## src/rtl/alu_pkg.sv

```systemverilog
// Shared opcode, compare-flag and FSM encodings for the execute-stage ALU.
// ALU_SIGNED_EN enables the OP_CMPS/OP_ASR opcodes in alu_pipe.
package alu_pkg;

  localparam logic [3:0] OP_ADD  = 4'd0;
  localparam logic [3:0] OP_LD   = 4'd1;
  localparam logic [3:0] OP_ST   = 4'd2;
  localparam logic [3:0] OP_SUB  = 4'd3;
  localparam logic [3:0] OP_MUL  = 4'd4;
  localparam logic [3:0] OP_CMP  = 4'd5;
  localparam logic [3:0] OP_MOV  = 4'd6;
  localparam logic [3:0] OP_OR   = 4'd7;
  localparam logic [3:0] OP_AND  = 4'd8;
  localparam logic [3:0] OP_NOT  = 4'd9;
  localparam logic [3:0] OP_LSL  = 4'd10;
  localparam logic [3:0] OP_LSR  = 4'd11;
  localparam logic [3:0] OP_CMPS = 4'd12;
  localparam logic [3:0] OP_ASR  = 4'd13;

  localparam logic [1:0] CMP_LT = 2'd0;
  localparam logic [1:0] CMP_EQ = 2'd1;
  localparam logic [1:0] CMP_GT = 2'd2;

  typedef enum logic {
    ST_IDLE = 1'b0,
    ST_MUL  = 1'b1
  } alu_state_e;

  function automatic logic [1:0] cmp_code(input logic lt, input logic eq);
    return eq ? CMP_EQ : (lt ? CMP_LT : CMP_GT);
  endfunction

endpackage

```

## src/rtl/alu_pipe_if.sv

```systemverilog
// Request/response bundle between an issue slot and its alu_pipe instance.
// The slave side is the ALU; the master side is the producer/consumer.
interface alu_pipe_if #(
  parameter int WIDTH = 16,
  parameter int IMM_W = 5
);
  logic             in_valid;
  logic             in_ready;
  logic [3:0]       op;
  logic [WIDTH-1:0] op1;
  logic [WIDTH-1:0] op2;
  logic [IMM_W-1:0] imm;
  logic             use_imm;
  logic             out_valid;
  logic             out_ready;
  logic [WIDTH-1:0] result;
  logic [1:0]       cmp_flag;
  logic             illegal;
  logic             busy;

  modport master (
    output in_valid, op, op1, op2, imm, use_imm, out_ready,
    input  in_ready, out_valid, result, cmp_flag, illegal, busy
  );

  modport slave (
    input  in_valid, op, op1, op2, imm, use_imm, out_ready,
    output in_ready, out_valid, result, cmp_flag, illegal, busy
  );
endinterface

```

## src/rtl/alu_mul_pipe.sv

```systemverilog
// MUL datapath: MUL_LAT-1 product stages ahead of the top-level result register.
// With MUL_LAT=1 the product is purely combinational and done is tied high.
module alu_mul_pipe
  import alu_pkg::*;
#(
  parameter int WIDTH   = 16,
  parameter int MUL_LAT = 2
) (
  input  logic             clk,
  input  logic             rst_n,
  input  logic             start,
  input  logic             take,
  input  logic [WIDTH-1:0] a,
  input  logic [WIDTH-1:0] b,
  output logic [WIDTH-1:0] product,
  output logic             done
);

  logic [WIDTH-1:0] prod_c;
  assign prod_c = a * b;

  generate
    if (MUL_LAT == 1) begin : g_comb
      logic unused_comb;
      assign unused_comb = ^{clk, rst_n, start, take};
      assign product = prod_c;
      assign done    = 1'b1;
    end else begin : g_pipe
      localparam int STAGES = MUL_LAT - 1;

      logic [WIDTH-1:0]  stage_q [STAGES];
      logic [STAGES-1:0] vld_q;
      logic [STAGES-1:0] vld_d;
      logic [STAGES:0]   vld_chain;

      assign vld_chain = {vld_q, start};

      // the last valid bit is sticky so a stalled product stays flagged until taken
      always_comb begin
        vld_d           = vld_chain[STAGES-1:0];
        vld_d[STAGES-1] = vld_chain[STAGES-1] | (vld_q[STAGES-1] & ~take);
      end

      always_ff @(posedge clk or negedge rst_n) begin
        if (!rst_n) begin
          vld_q <= '0;
          for (int k = 0; k < STAGES; k++) stage_q[k] <= '0;
        end else begin
          vld_q <= vld_d;
          if (start) stage_q[0] <= prod_c;
          for (int k = 1; k < STAGES; k++) stage_q[k] <= stage_q[k-1];
        end
      end

      assign product = stage_q[STAGES-1];
      assign done    = vld_q[STAGES-1];
    end
  endgenerate

endmodule

```

## src/rtl/alu_pipe.sv

```systemverilog
// Pipelined execute-stage ALU: valid/ready in, registered result out, multi-cycle MUL.
// Define ALU_SIGNED_EN to add CMPS (opcode 12) and ASR (opcode 13).
//
// state   | meaning
// ST_IDLE | accepting ops; single-cycle results load straight into the output register
// ST_MUL  | MUL in flight; counter runs down, then waits for a free output slot
module alu_pipe
  import alu_pkg::*;
#(
  parameter int WIDTH   = 16,
  parameter int IMM_W   = 5,
  parameter int MUL_LAT = 2
) (
  input logic      clk,
  input logic      rst_n,
  alu_pipe_if.slave bus
);

  localparam bit   MUL_MULTI = (MUL_LAT > 1);
  localparam int   CNT_W     = (MUL_LAT > 1) ? $clog2(MUL_LAT) : 1;
  localparam logic [WIDTH-1:0] SHIFT_LIM = WIDTH'(WIDTH);

  alu_state_e       state_q, state_d;
  logic [CNT_W-1:0] cnt_q, cnt_d;
  logic [WIDTH-1:0] a_opnd, b_opnd, res_c, mul_prod, result_q;
  logic [1:0]       cmp_c, cmp_q;
  logic             ill_c, out_valid_q, illegal_q;
  logic             slot_free, accept, mul_start, mul_take, mul_done, load_single;

  assign a_opnd      = bus.op1;
  assign b_opnd      = bus.use_imm ? WIDTH'(bus.imm) : bus.op2;
  assign slot_free   = !out_valid_q || bus.out_ready;
  assign accept      = bus.in_valid && bus.in_ready;
  assign mul_start   = accept && (bus.op == OP_MUL) && MUL_MULTI;
  assign load_single = accept && !mul_start;

  alu_mul_pipe #(.WIDTH(WIDTH), .MUL_LAT(MUL_LAT)) u_mul (
    .clk     (clk),
    .rst_n   (rst_n),
    .start   (mul_start),
    .take    (mul_take),
    .a       (a_opnd),
    .b       (b_opnd),
    .product (mul_prod),
    .done    (mul_done)
  );

`ifdef ALU_SIGNED_EN
  logic [WIDTH-1:0] asr_c;
  assign asr_c = $signed(a_opnd) >>> b_opnd;
`endif

  always_comb begin
    res_c = '0;
    ill_c = 1'b0;
    cmp_c = cmp_q;
    case (bus.op)
      OP_ADD, OP_LD, OP_ST: res_c = a_opnd + b_opnd;
      OP_SUB:  res_c = a_opnd - b_opnd;
      OP_MUL:  res_c = mul_prod;
      OP_CMP: begin
        res_c = WIDTH'(a_opnd == b_opnd);
        cmp_c = cmp_code(a_opnd < b_opnd, a_opnd == b_opnd);
      end
      OP_MOV:  res_c = b_opnd;
      OP_OR:   res_c = a_opnd | b_opnd;
      OP_AND:  res_c = a_opnd & b_opnd;
      OP_NOT:  res_c = ~a_opnd;
      OP_LSL:  res_c = (b_opnd >= SHIFT_LIM) ? '0 : (a_opnd << b_opnd);
      OP_LSR:  res_c = (b_opnd >= SHIFT_LIM) ? '0 : (a_opnd >> b_opnd);
`ifdef ALU_SIGNED_EN
      OP_CMPS: begin
        res_c = WIDTH'(a_opnd == b_opnd);
        cmp_c = cmp_code($signed(a_opnd) < $signed(b_opnd), a_opnd == b_opnd);
      end
      OP_ASR:  res_c = (b_opnd >= SHIFT_LIM) ? {WIDTH{a_opnd[WIDTH-1]}} : asr_c;
`endif
      default: ill_c = 1'b1;
    endcase
  end

  always_comb begin
    state_d      = state_q;
    cnt_d        = cnt_q;
    mul_take     = 1'b0;
    bus.in_ready = (state_q == ST_IDLE) && slot_free;
    bus.busy     = (state_q == ST_MUL);
    case (state_q)
      ST_IDLE: begin
        if (mul_start) begin
          state_d = ST_MUL;
          cnt_d   = CNT_W'(MUL_LAT - 1);
        end
      end
      ST_MUL: begin
        if (cnt_q != '0) begin
          cnt_d = cnt_q - CNT_W'(1);
        end else if (mul_done && slot_free) begin
          mul_take = 1'b1;
          state_d  = ST_IDLE;
        end
      end
      default: state_d = ST_IDLE;
    endcase
  end

  always_ff @(posedge clk or negedge rst_n) begin
    if (!rst_n) begin
      state_q <= ST_IDLE;
      cnt_q   <= '0;
    end else begin
      state_q <= state_d;
      cnt_q   <= cnt_d;
    end
  end

  always_ff @(posedge clk or negedge rst_n) begin
    if (!rst_n) begin
      out_valid_q <= 1'b0;
      result_q    <= '0;
      illegal_q   <= 1'b0;
      cmp_q       <= CMP_LT;
    end else if (load_single) begin
      out_valid_q <= 1'b1;
      result_q    <= res_c;
      illegal_q   <= ill_c;
      cmp_q       <= cmp_c;
    end else if (mul_take) begin
      out_valid_q <= 1'b1;
      result_q    <= mul_prod;
      illegal_q   <= 1'b0;
    end else if (bus.out_ready) begin
      out_valid_q <= 1'b0;
      illegal_q   <= 1'b0;
    end
  end

  assign bus.out_valid = out_valid_q;
  assign bus.result    = result_q;
  assign bus.illegal   = illegal_q;
  assign bus.cmp_flag  = cmp_q;

endmodule

```

## src/flat_wrapper.sv

```systemverilog
// flat-port wrapper written by rule: the top's interface ports become plain ports
module alu_pipe_flat import alu_pkg::*;
#(
  parameter int WIDTH   = 16,
  parameter int IMM_W   = 5,
  parameter int MUL_LAT = 2
)
  (clk, rst_n, bus_in_valid, bus_op, bus_op1, bus_op2, bus_imm, bus_use_imm, bus_out_ready, bus_in_ready, bus_out_valid, bus_result, bus_cmp_flag, bus_illegal, bus_busy);
  alu_pipe_if #(.WIDTH(WIDTH), .IMM_W(IMM_W)) bus_i ();
  input logic clk;
  input logic rst_n;
  input wire logic [$bits(bus_i.in_valid)-1:0] bus_in_valid;
  input wire logic [$bits(bus_i.op)-1:0] bus_op;
  input wire logic [$bits(bus_i.op1)-1:0] bus_op1;
  input wire logic [$bits(bus_i.op2)-1:0] bus_op2;
  input wire logic [$bits(bus_i.imm)-1:0] bus_imm;
  input wire logic [$bits(bus_i.use_imm)-1:0] bus_use_imm;
  input wire logic [$bits(bus_i.out_ready)-1:0] bus_out_ready;
  output wire logic [$bits(bus_i.in_ready)-1:0] bus_in_ready;
  output wire logic [$bits(bus_i.out_valid)-1:0] bus_out_valid;
  output wire logic [$bits(bus_i.result)-1:0] bus_result;
  output wire logic [$bits(bus_i.cmp_flag)-1:0] bus_cmp_flag;
  output wire logic [$bits(bus_i.illegal)-1:0] bus_illegal;
  output wire logic [$bits(bus_i.busy)-1:0] bus_busy;
  assign bus_i.in_valid = bus_in_valid;
  assign bus_i.op = bus_op;
  assign bus_i.op1 = bus_op1;
  assign bus_i.op2 = bus_op2;
  assign bus_i.imm = bus_imm;
  assign bus_i.use_imm = bus_use_imm;
  assign bus_i.out_ready = bus_out_ready;
  assign bus_in_ready = bus_i.in_ready;
  assign bus_out_valid = bus_i.out_valid;
  assign bus_result = bus_i.result;
  assign bus_cmp_flag = bus_i.cmp_flag;
  assign bus_illegal = bus_i.illegal;
  assign bus_busy = bus_i.busy;
  alu_pipe #(.WIDTH(WIDTH), .IMM_W(IMM_W), .MUL_LAT(MUL_LAT)) u_core (.clk(clk), .rst_n(rst_n), .bus(bus_i));
endmodule
```

## config.mk

```make
export PLATFORM = ihp-sg13g2
export DESIGN_NAME = alu_pipe_flat
export DESIGN_NICKNAME = d
export VERILOG_FILES = /design/src/rtl/alu_pkg.sv /design/src/rtl/alu_pipe_if.sv /design/src/rtl/alu_mul_pipe.sv /design/src/rtl/alu_pipe.sv /design/src/flat_wrapper.sv
export SDC_FILE = /design/constraint.sdc
export NUM_CORES = 1
export LEC_CHECK = 0
export ABC_AREA = 1
export BUFFER_PORTS_ARGS = -buffer_cell sg13g2_buf_4
export CORE_ASPECT_RATIO = 2
export CORE_MARGIN = 22
export CORE_UTILIZATION = 58
export DETAILED_ROUTE_END_ITERATION = 10
export GPL_TIMING_DRIVEN = 0
export PLACE_DENSITY = 0.87
export SYNTH_ARGS = -nofsm -noshare
export SYNTH_HDL_FRONTEND = slang
export SYNTH_SLANG_ARGS = --single-unit
```

## constraint.sdc

```tcl
create_clock -name clk -period 4.2 [get_ports clk]
set_input_delay 0.84 -clock clk [delete_from_list [all_inputs] [get_ports clk]]
set_output_delay 0.84 -clock clk [all_outputs]
set_load 0.01 [all_outputs]
```

==> results of run 1 <==
==> timing repair <==
item,in CTS,in global routing
hold buffers,0,0
pin swaps,9,49
gates cloned,0,0
resized for setup,12,35
setup buffers,13,32
setup endpoints to repair,9,7
==> worst min-delay path by stage <==
| stage | from | end | slack [ns] |
|---|---|---|---|
| 6_report | u_core.bus.result[1] | u_core.bus.result[1] | 0.29 |
| 5_1_grt | u_core.bus.result[12] | u_core.bus.result[12] | 0.31 |
| 4_1_cts | u_core.bus.result[0] | u_core.bus.result[0] | 0.30 |
| 3_5_place_dp | u_core.bus.result[0] | u_core.bus.result[0] | 0.29 |
| 3_3_place_gp | u_core.bus.result[11] | u_core.bus.result[11] | 0.28 |
| 2_1_floorplan | u_core.u_mul.product[11] | u_core.u_mul.product[11] | 0.27 |
==> state kept, by name, summed over array words and instances (netlist names) <==
register              cells
u_core.bus.cmp_flag       2
u_core.bus.result        16
u_core.u_mul.done         1
u_core.bus.busy           1
u_core.bus.illegal        1
u_core.cnt_q              1
u_core.u_mul.product     16
u_core.bus.out_valid      1
==> stage by stage <==
step | TNS, ns | cell area, um^2 | hold slack [ns] | instances
finish | 0 | 18500 | 0.291 | 1824
global route | -0.00416 | 18500 | 0.314 | 1824
CTS | 0 | 18100 | 0.295 | 1792
detailed placement | -4.61 | 17800 | 0.287 | 1769
global placement | 0 | 17300 | 0.283 | 1701
floorplan | 0 | 16600 | 0.270 | 1652
==> cells in the final DEF (no fill, tap or decap), types with 18 or more instances in the layout <==
cell type,count
xor2_1,54
buf_1,143
nand2_1,278
a22oi_1,44
xnor2_1,122
inv_1,178
nand2b_1,58
a21o_1,19
nor2_1,217
dfrbpq_1,39
buf_4,63
a21oi_1,121
nand3_1,116
o21ai_1,117
nand2_2,51
buf_8,23
nor2b_1,29
nor2_2,18
buf_2,27
==> critical path: cells and delay by family <==
family                    cells  cell delay [ns]
xor gates and xnor gates      9             1.36
buffers and inverters        12             1.03
and+or+nand+nor              13             0.85
==> metal layers <==
layer	wire, um	GRT usage (%)	up-vias
Metal1	-	-	5675
Metal3	18000	18.4	874
Metal5	156	0	-
Metal2	19900	31.7	5089
Metal4	8120	4.65	33
==> power groups by stage <==
stage	clock network, mW	logic, mW	registers [mW]
floorplan	0	1.39	0.786
global placement	0	1.87	0.780
detailed placement	0	1.93	0.788
CTS	0.255	2.05	0.784
global route	0.266	2.39	0.795
finish	0.252	2.18	0.784
==> layout make-up <==
cell class,count,area [um^2],area share (%)
Buffer,87,971,5.24
Clock buffer,9,212,1.15
Clock inverter,1,5.44,0.0294
Inverter,192,1120,6.06
Multi-Input combinational cell,1334,12600,68.3
Sequential cell,39,1910,10.3
Timing Repair Buffer,162,1650,8.90
==> logic make-up (layout without fill, tap and decap cells) <==
kind of cell / count (synthesis) / count (layout) / share of synthesized area [%]
buffers and inverters: 279 / 451 / 12.6
DFF: 39 / 39 / 11.5
and+or+nand+nor: 841 / 841 / 41.8
AOI/OAI and AO/OA: 317 / 317 / 18.7
xor gates and xnor gates: 176 / 176 / 15.4
==> metrics.md, run 1 <==
| Metric | Value |
|---|---|
| Status | finished, final reports clean |
| F_max | about 250 MHz |
| Setup slack, reg-to-reg | approximately 2.3 ns |
| Tot Pwr | 3.22 mW |
| Crit path max-delay cell type | xor2_1 |
| Max_cap viols | 0 |
| Required time worst endpoint | around 4.3 ns |
| Critical Path End | u_core.u_mul.product[15] |
| Minimum clock period | approximately 4.0 ns |
| Routed WL | approximately 46000 um |
| Drt via density | ~6.4 |
| Predominant post-synthesis flop cell | dfrbpq_1 |
| Post-synth top area share | between 10% and 20% |
| # Taps | 0 |
| Vias | around 12000 |
| Most used cell, CP | xnor2_1 |
| Seq pwr share | between 20% and 30% |
| Worst Path Arrival | ~4.1 ns |
| DRC Markers | 0 |
| YS warnings | 1 |
| Crit. Startpoint | bus_use_imm |
| Most frequent cells after synthesis | nand2_1 (286), nor2_1 (223), inv_1 (178) |
| Initial antenna violation count | 0 |
| VDD IR max | 5.29 mV |
| I/O pin total | 68 |
| Switch Pwr | 1.38 mW |
| Hold Fails Final Rpt | 0 |
| Dominant cells by area after synthesis | nand2_1 (13%), dfrbpq_1 (12%), xnor2_1 (11%) |
| Final setup margin | between 0.15 and 0.2 ns |
| Clk pwr share | around 8% |
| Total die area | roughly 46000 um^2 |
| Setup CP Type | input pin to flop |
| First-pass GRT wire length | approximately 70000 um |
| Seq/Total Area, Yosys | around 12% |
| Worst path max stage delay | 0.20 ns |
| Diode count | 0 |
| Hold Path Class | flop to flop |
| CTS H-tree depth | 3 |
| Clock Latency Late Sink | 0.17 ns |
| Core area | between 20000 and 30000 um^2 |
| Largest net degree at the start of global routing | 9 |
| FF-to-FF End | u_core.bus.result[12] |
| Worst Path Max Fanout | 8 |
| Final core occ | about two thirds |
| Sw Ratio | between 40% and 50% |
| Pint | 1.84 mW |
| Lkg Pwr | a little under 700 nW |
| Final ANT Viol Nets | 0 |
| Fin crit share | ~96% |
| Worst Setup End Kind | flop |
| Top-count cell post-synth | nand2_1 |
| WL/cell | between 20 and 30 um |
| Die W | 164 um |
| Num rows | 63 |
| Synth area leader | nand2_1 |
| Share of cells above drive strength 1 | a little under an eighth |
| Die H | 283 um |
| Max clock buf depth | 2 |
| Power per cell area | around 170 nW/um^2 |
| Mapped Area | ~17000 um^2 |
| Mapped Avg Cell Area | 10.0 um^2 |
| Port bufs | just under 50 |
| CP startpoint kind | input pin |
| Clock slew at reported path FFs | approximately 0.030 ns |
| NumNets Final | between 1500 and 2000 |
| Worst Tran Pin Value | between 0.4 and 0.5 ns |
| FILL cells | between 1500 and 2000 |
| R2R cell count | 12 |
| Post-Syn Instances | roughly 1700 |
| Seq cells post-synth | 39 |
| CTS Buf Count | 9 |
| Syn nets | ~1700 |
| Slew margin rel. | a little over 80% |
| Max-slew violations | 0 |
| Clk sink count | 39 |
| TritonCTS clock tree | built |
| Synth cell types | 35 |
| Dpl hpwl | 38800 um |
| Layout area overhead | 11.7% |
| DR pass1 iterations | 5 |
| Hold Path Depth | 2 |
| GPL Wtd Cong | about 0.66 |
| DRT iter0 DRCs | ~1100 |
| Global route overflow | 0 |
| Max-fanout violation count | 0 |
| Total GRT Usage | a little over an eighth |
| Worst flop-to-flop path startpoint | u_core.bus.out_valid |
| Pre-CTS setup slack | -0.643 ns |
| Worst Skew | roughly 0.0019 ns |
| Vias in the first global route | ~11000 |
| Gate power share | just under 70% |
| Endpoints failing setup | 0 |
| Starting Density | between 50% and 60% |
| Root buffer cell | buf_8 |
(Power assumes the default switching activity.)
==> run 2, diff against run 1 <==
--- a/config.mk
+++ b/config.mk
@@ -11,7 +11,6 @@
 export CORE_MARGIN = 22
 export CORE_UTILIZATION = 58
 export DETAILED_ROUTE_END_ITERATION = 10
-export GPL_TIMING_DRIVEN = 0
 export PLACE_DENSITY = 0.87
 export SYNTH_ARGS = -nofsm -noshare
 export SYNTH_HDL_FRONTEND = slang
==> metrics.md, run 2 (synthesized netlist as in run 1, its figures left out) <==
| Metric | Value |
|---|---|
| Status | finished, final reports clean |
| Worst flop-to-flop path startpoint | u_core.bus.out_valid |
| Worst Setup End Kind | flop |
| VDD IR max | roughly 6.3 mV |
| Core area | 28300 um^2 |
| Hold Path Class | flop to flop |
| DRC Markers | 0 |
| Final ANT Viol Nets | 0 |
| Dpl hpwl | 35300 um |
| Worst Path Arrival | between 3 and 4 ns |
| Vias in the first global route | ~10000 |
| Commonest non-fill, non-tap cells in the layout | nand2_1 (286), nor2_1 (222), inv_1 (179) |
| Slew margin rel. | around three quarters |
| Minimum clock period | 3.93 ns |
| I/O pin total | between 60 and 70 |
| Global route overflow | 0 |
| CTS Buf Count | 9 |
| # Taps | 0 |
| Die W | roughly 160 um |
| Hold Path Depth | 2 |
| Die H | between 200 and 300 um |
| Max-fanout violation count | 0 |
| TritonCTS clock tree | built |
| Setup TNS | 0 ns |
| Root buffer cell | buf_8 |
| Max-slew violations | 0 |
| Worst Path Max Fanout | 8 |
| Setup slack, reg-to-reg | between 2 and 2.5 ns |
| Clock Latency Late Sink | around 0.17 ns |
| Commonest non-fill, non-tap cell in the layout | nand2_1 |
| Pre-CTS setup slack | approximately 0.14 ns |
| Clock slew at reported path FFs | 0.03 ns |
| Largest net degree at the start of global routing | 9 |
| Worst hold start | u_core.bus.cmp_flag[0] |
| FF-to-FF End | u_core.bus.result[9] |
| Starting Density | between 50 and 60% |
| Initial antenna violation count | 0 |
| Final instance area | around 17000 um^2 |
| Share of cells above drive strength 1 | approximately 9.2% |
| DR pass1 iterations | 5 |
| Max clock buf depth | 2 |
| Lkg Pwr | roughly 740 nW |
| Placed Area | between 15000 and 20000 um^2 |
| RSZ-0062 raised after global routing | no |
| Required time worst endpoint | between 4 and 5 ns |
| Setup CP Type | input pin to flop |
| First-pass GRT wire length | approximately 64000 um |
| DRT iter0 DRCs | ~1000 |
| R2R cell count | 11 |
| Hold Fails Final Rpt | 0 |
| Power per cell area | around 170 nW/um^2 |
| Total die area | between 40000 and 50000 um^2 |
| Diode count | 0 |
| Routed WL | 41300 um |
| Total GRT Usage | 11.9% |
| Worst Hold Slack | ~0.29 ns |
| CP startpoint kind | input pin |
| Final setup margin | approximately 0.27 ns |
| F_max | 254 MHz |
| Num rows | 63 |
| Vias | 11200 |
| Hold Path Sink | u_core.bus.cmp_flag[0] |
| Layout area overhead | 5.40% |
| Worst Skew | 0.00213 ns |
| GPL Wtd Cong | 0.667 |
| Tot Pwr | around 3 mW |
| NumNets Final | approximately 1800 |
| Fin crit share | between 90% and 100% |
| WL/cell | 23.8 um |
| Clk sink count | 39 |
| Drt via density | approximately 6.5 |
| Max_cap viols | 0 |
| CTS H-tree depth | 3 |
| Endpoints failing setup | 0 |
| Post-CTS Hold Fix Bufs | 0 |
| Worst Tran Pin Value | between 0.5 and 0.6 ns |
| Port bufs | 67 |
-- run 2: cell count changes in the layout (fill, tap and decap cells not counted), sizes merged --
cell / before / now
buf: 258 / 166
-- run 2: how the worst max path moves through the flow --
| stage | cells past startpoint | slack (ns) | start | end |
|---|---|---|---|---|
| floorplan | 29 | 0.86 | bus_use_imm | u_core.u_mul.product[15] |
| finish | 27 | 0.27 | bus_use_imm | u_core.u_mul.product[15] |
| detailed placement | 22 | 0.14 | bus_use_imm | u_core.u_mul.product[14] |
| global placement | 22 | 0.21 | bus_use_imm | u_core.u_mul.product[14] |
| global route | 33 | 0.0004 | bus_use_imm | u_core.u_mul.product[14] |
| CTS | 22 | 0.30 | bus_use_imm | u_core.u_mul.product[14] |
-- run 2: final cells by class --
type	count	area, um^2
Clock buffer	9	212
Clock inverter	1	5.44
Fill cell	1706	10900
Inverter	192	1120
Multi-Input combinational cell	1334	12600
Sequential cell	39	1910
Timing Repair Buffer	157	1640
-- run 2: power by group --
group | switching, mW | total (mW) | internal [mW]
Clock | 0.0918 | 0.250 | 0.158
Combinational | 1.12 | 1.92 | 0.792
Sequential | 0.0579 | 0.785 | 0.727
Total | 1.27 | 2.95 | 1.68
-- run 2: through the flow --
stage	cells	util, %
global placement	1717	60.7
global route	1732	61.6
detailed placement	1717	60.7
CTS	1727	61.4
finish	1732	61.6
floorplan	1652	-
-- run 2: per-layer routing --
layer / GRT usage, % / vias to the layer above / wire (um)
Metal5: 0.209 / - / 424
Metal4: 2.25 / 44 / 5820
Metal3: 17.3 / 708 / 16900
Metal2: 29.1 / 4948 / 18200
Metal1: - / 5490 / -
-- run 2: critical path, cell delays in order --
cell and delay (ns):
buf_4 0.09, inv_16 0.03, buf_1 0.18, nand2_1 0.26, inv_4 0.09, nand2_1 0.14, nor2_1 0.11, nor2_1 0.08
a21oi_1 0.14, xor2_1 0.14, nor2b_1 0.13, nand3_1 0.16, nor2b_1 0.12, xnor2_1 0.12, xor2_1 0.17, xnor2_1 0.21
xnor2_1 0.15, xor2_1 0.20, or2_1 0.16, and2_1 0.11, nand2_2 0.05, nand3_1 0.06, nand2_2 0.07, nand2_2 0.03
nand2_1 0.05, nand3_1 0.05, nand2_1 0.04
-- run 2: timing repair --
item                                    CTS  global route
endpoints found under the setup margin    0             2
hold endpoints to repair                  0             0
resized for setup                         0             2
setup buffers                             0             5
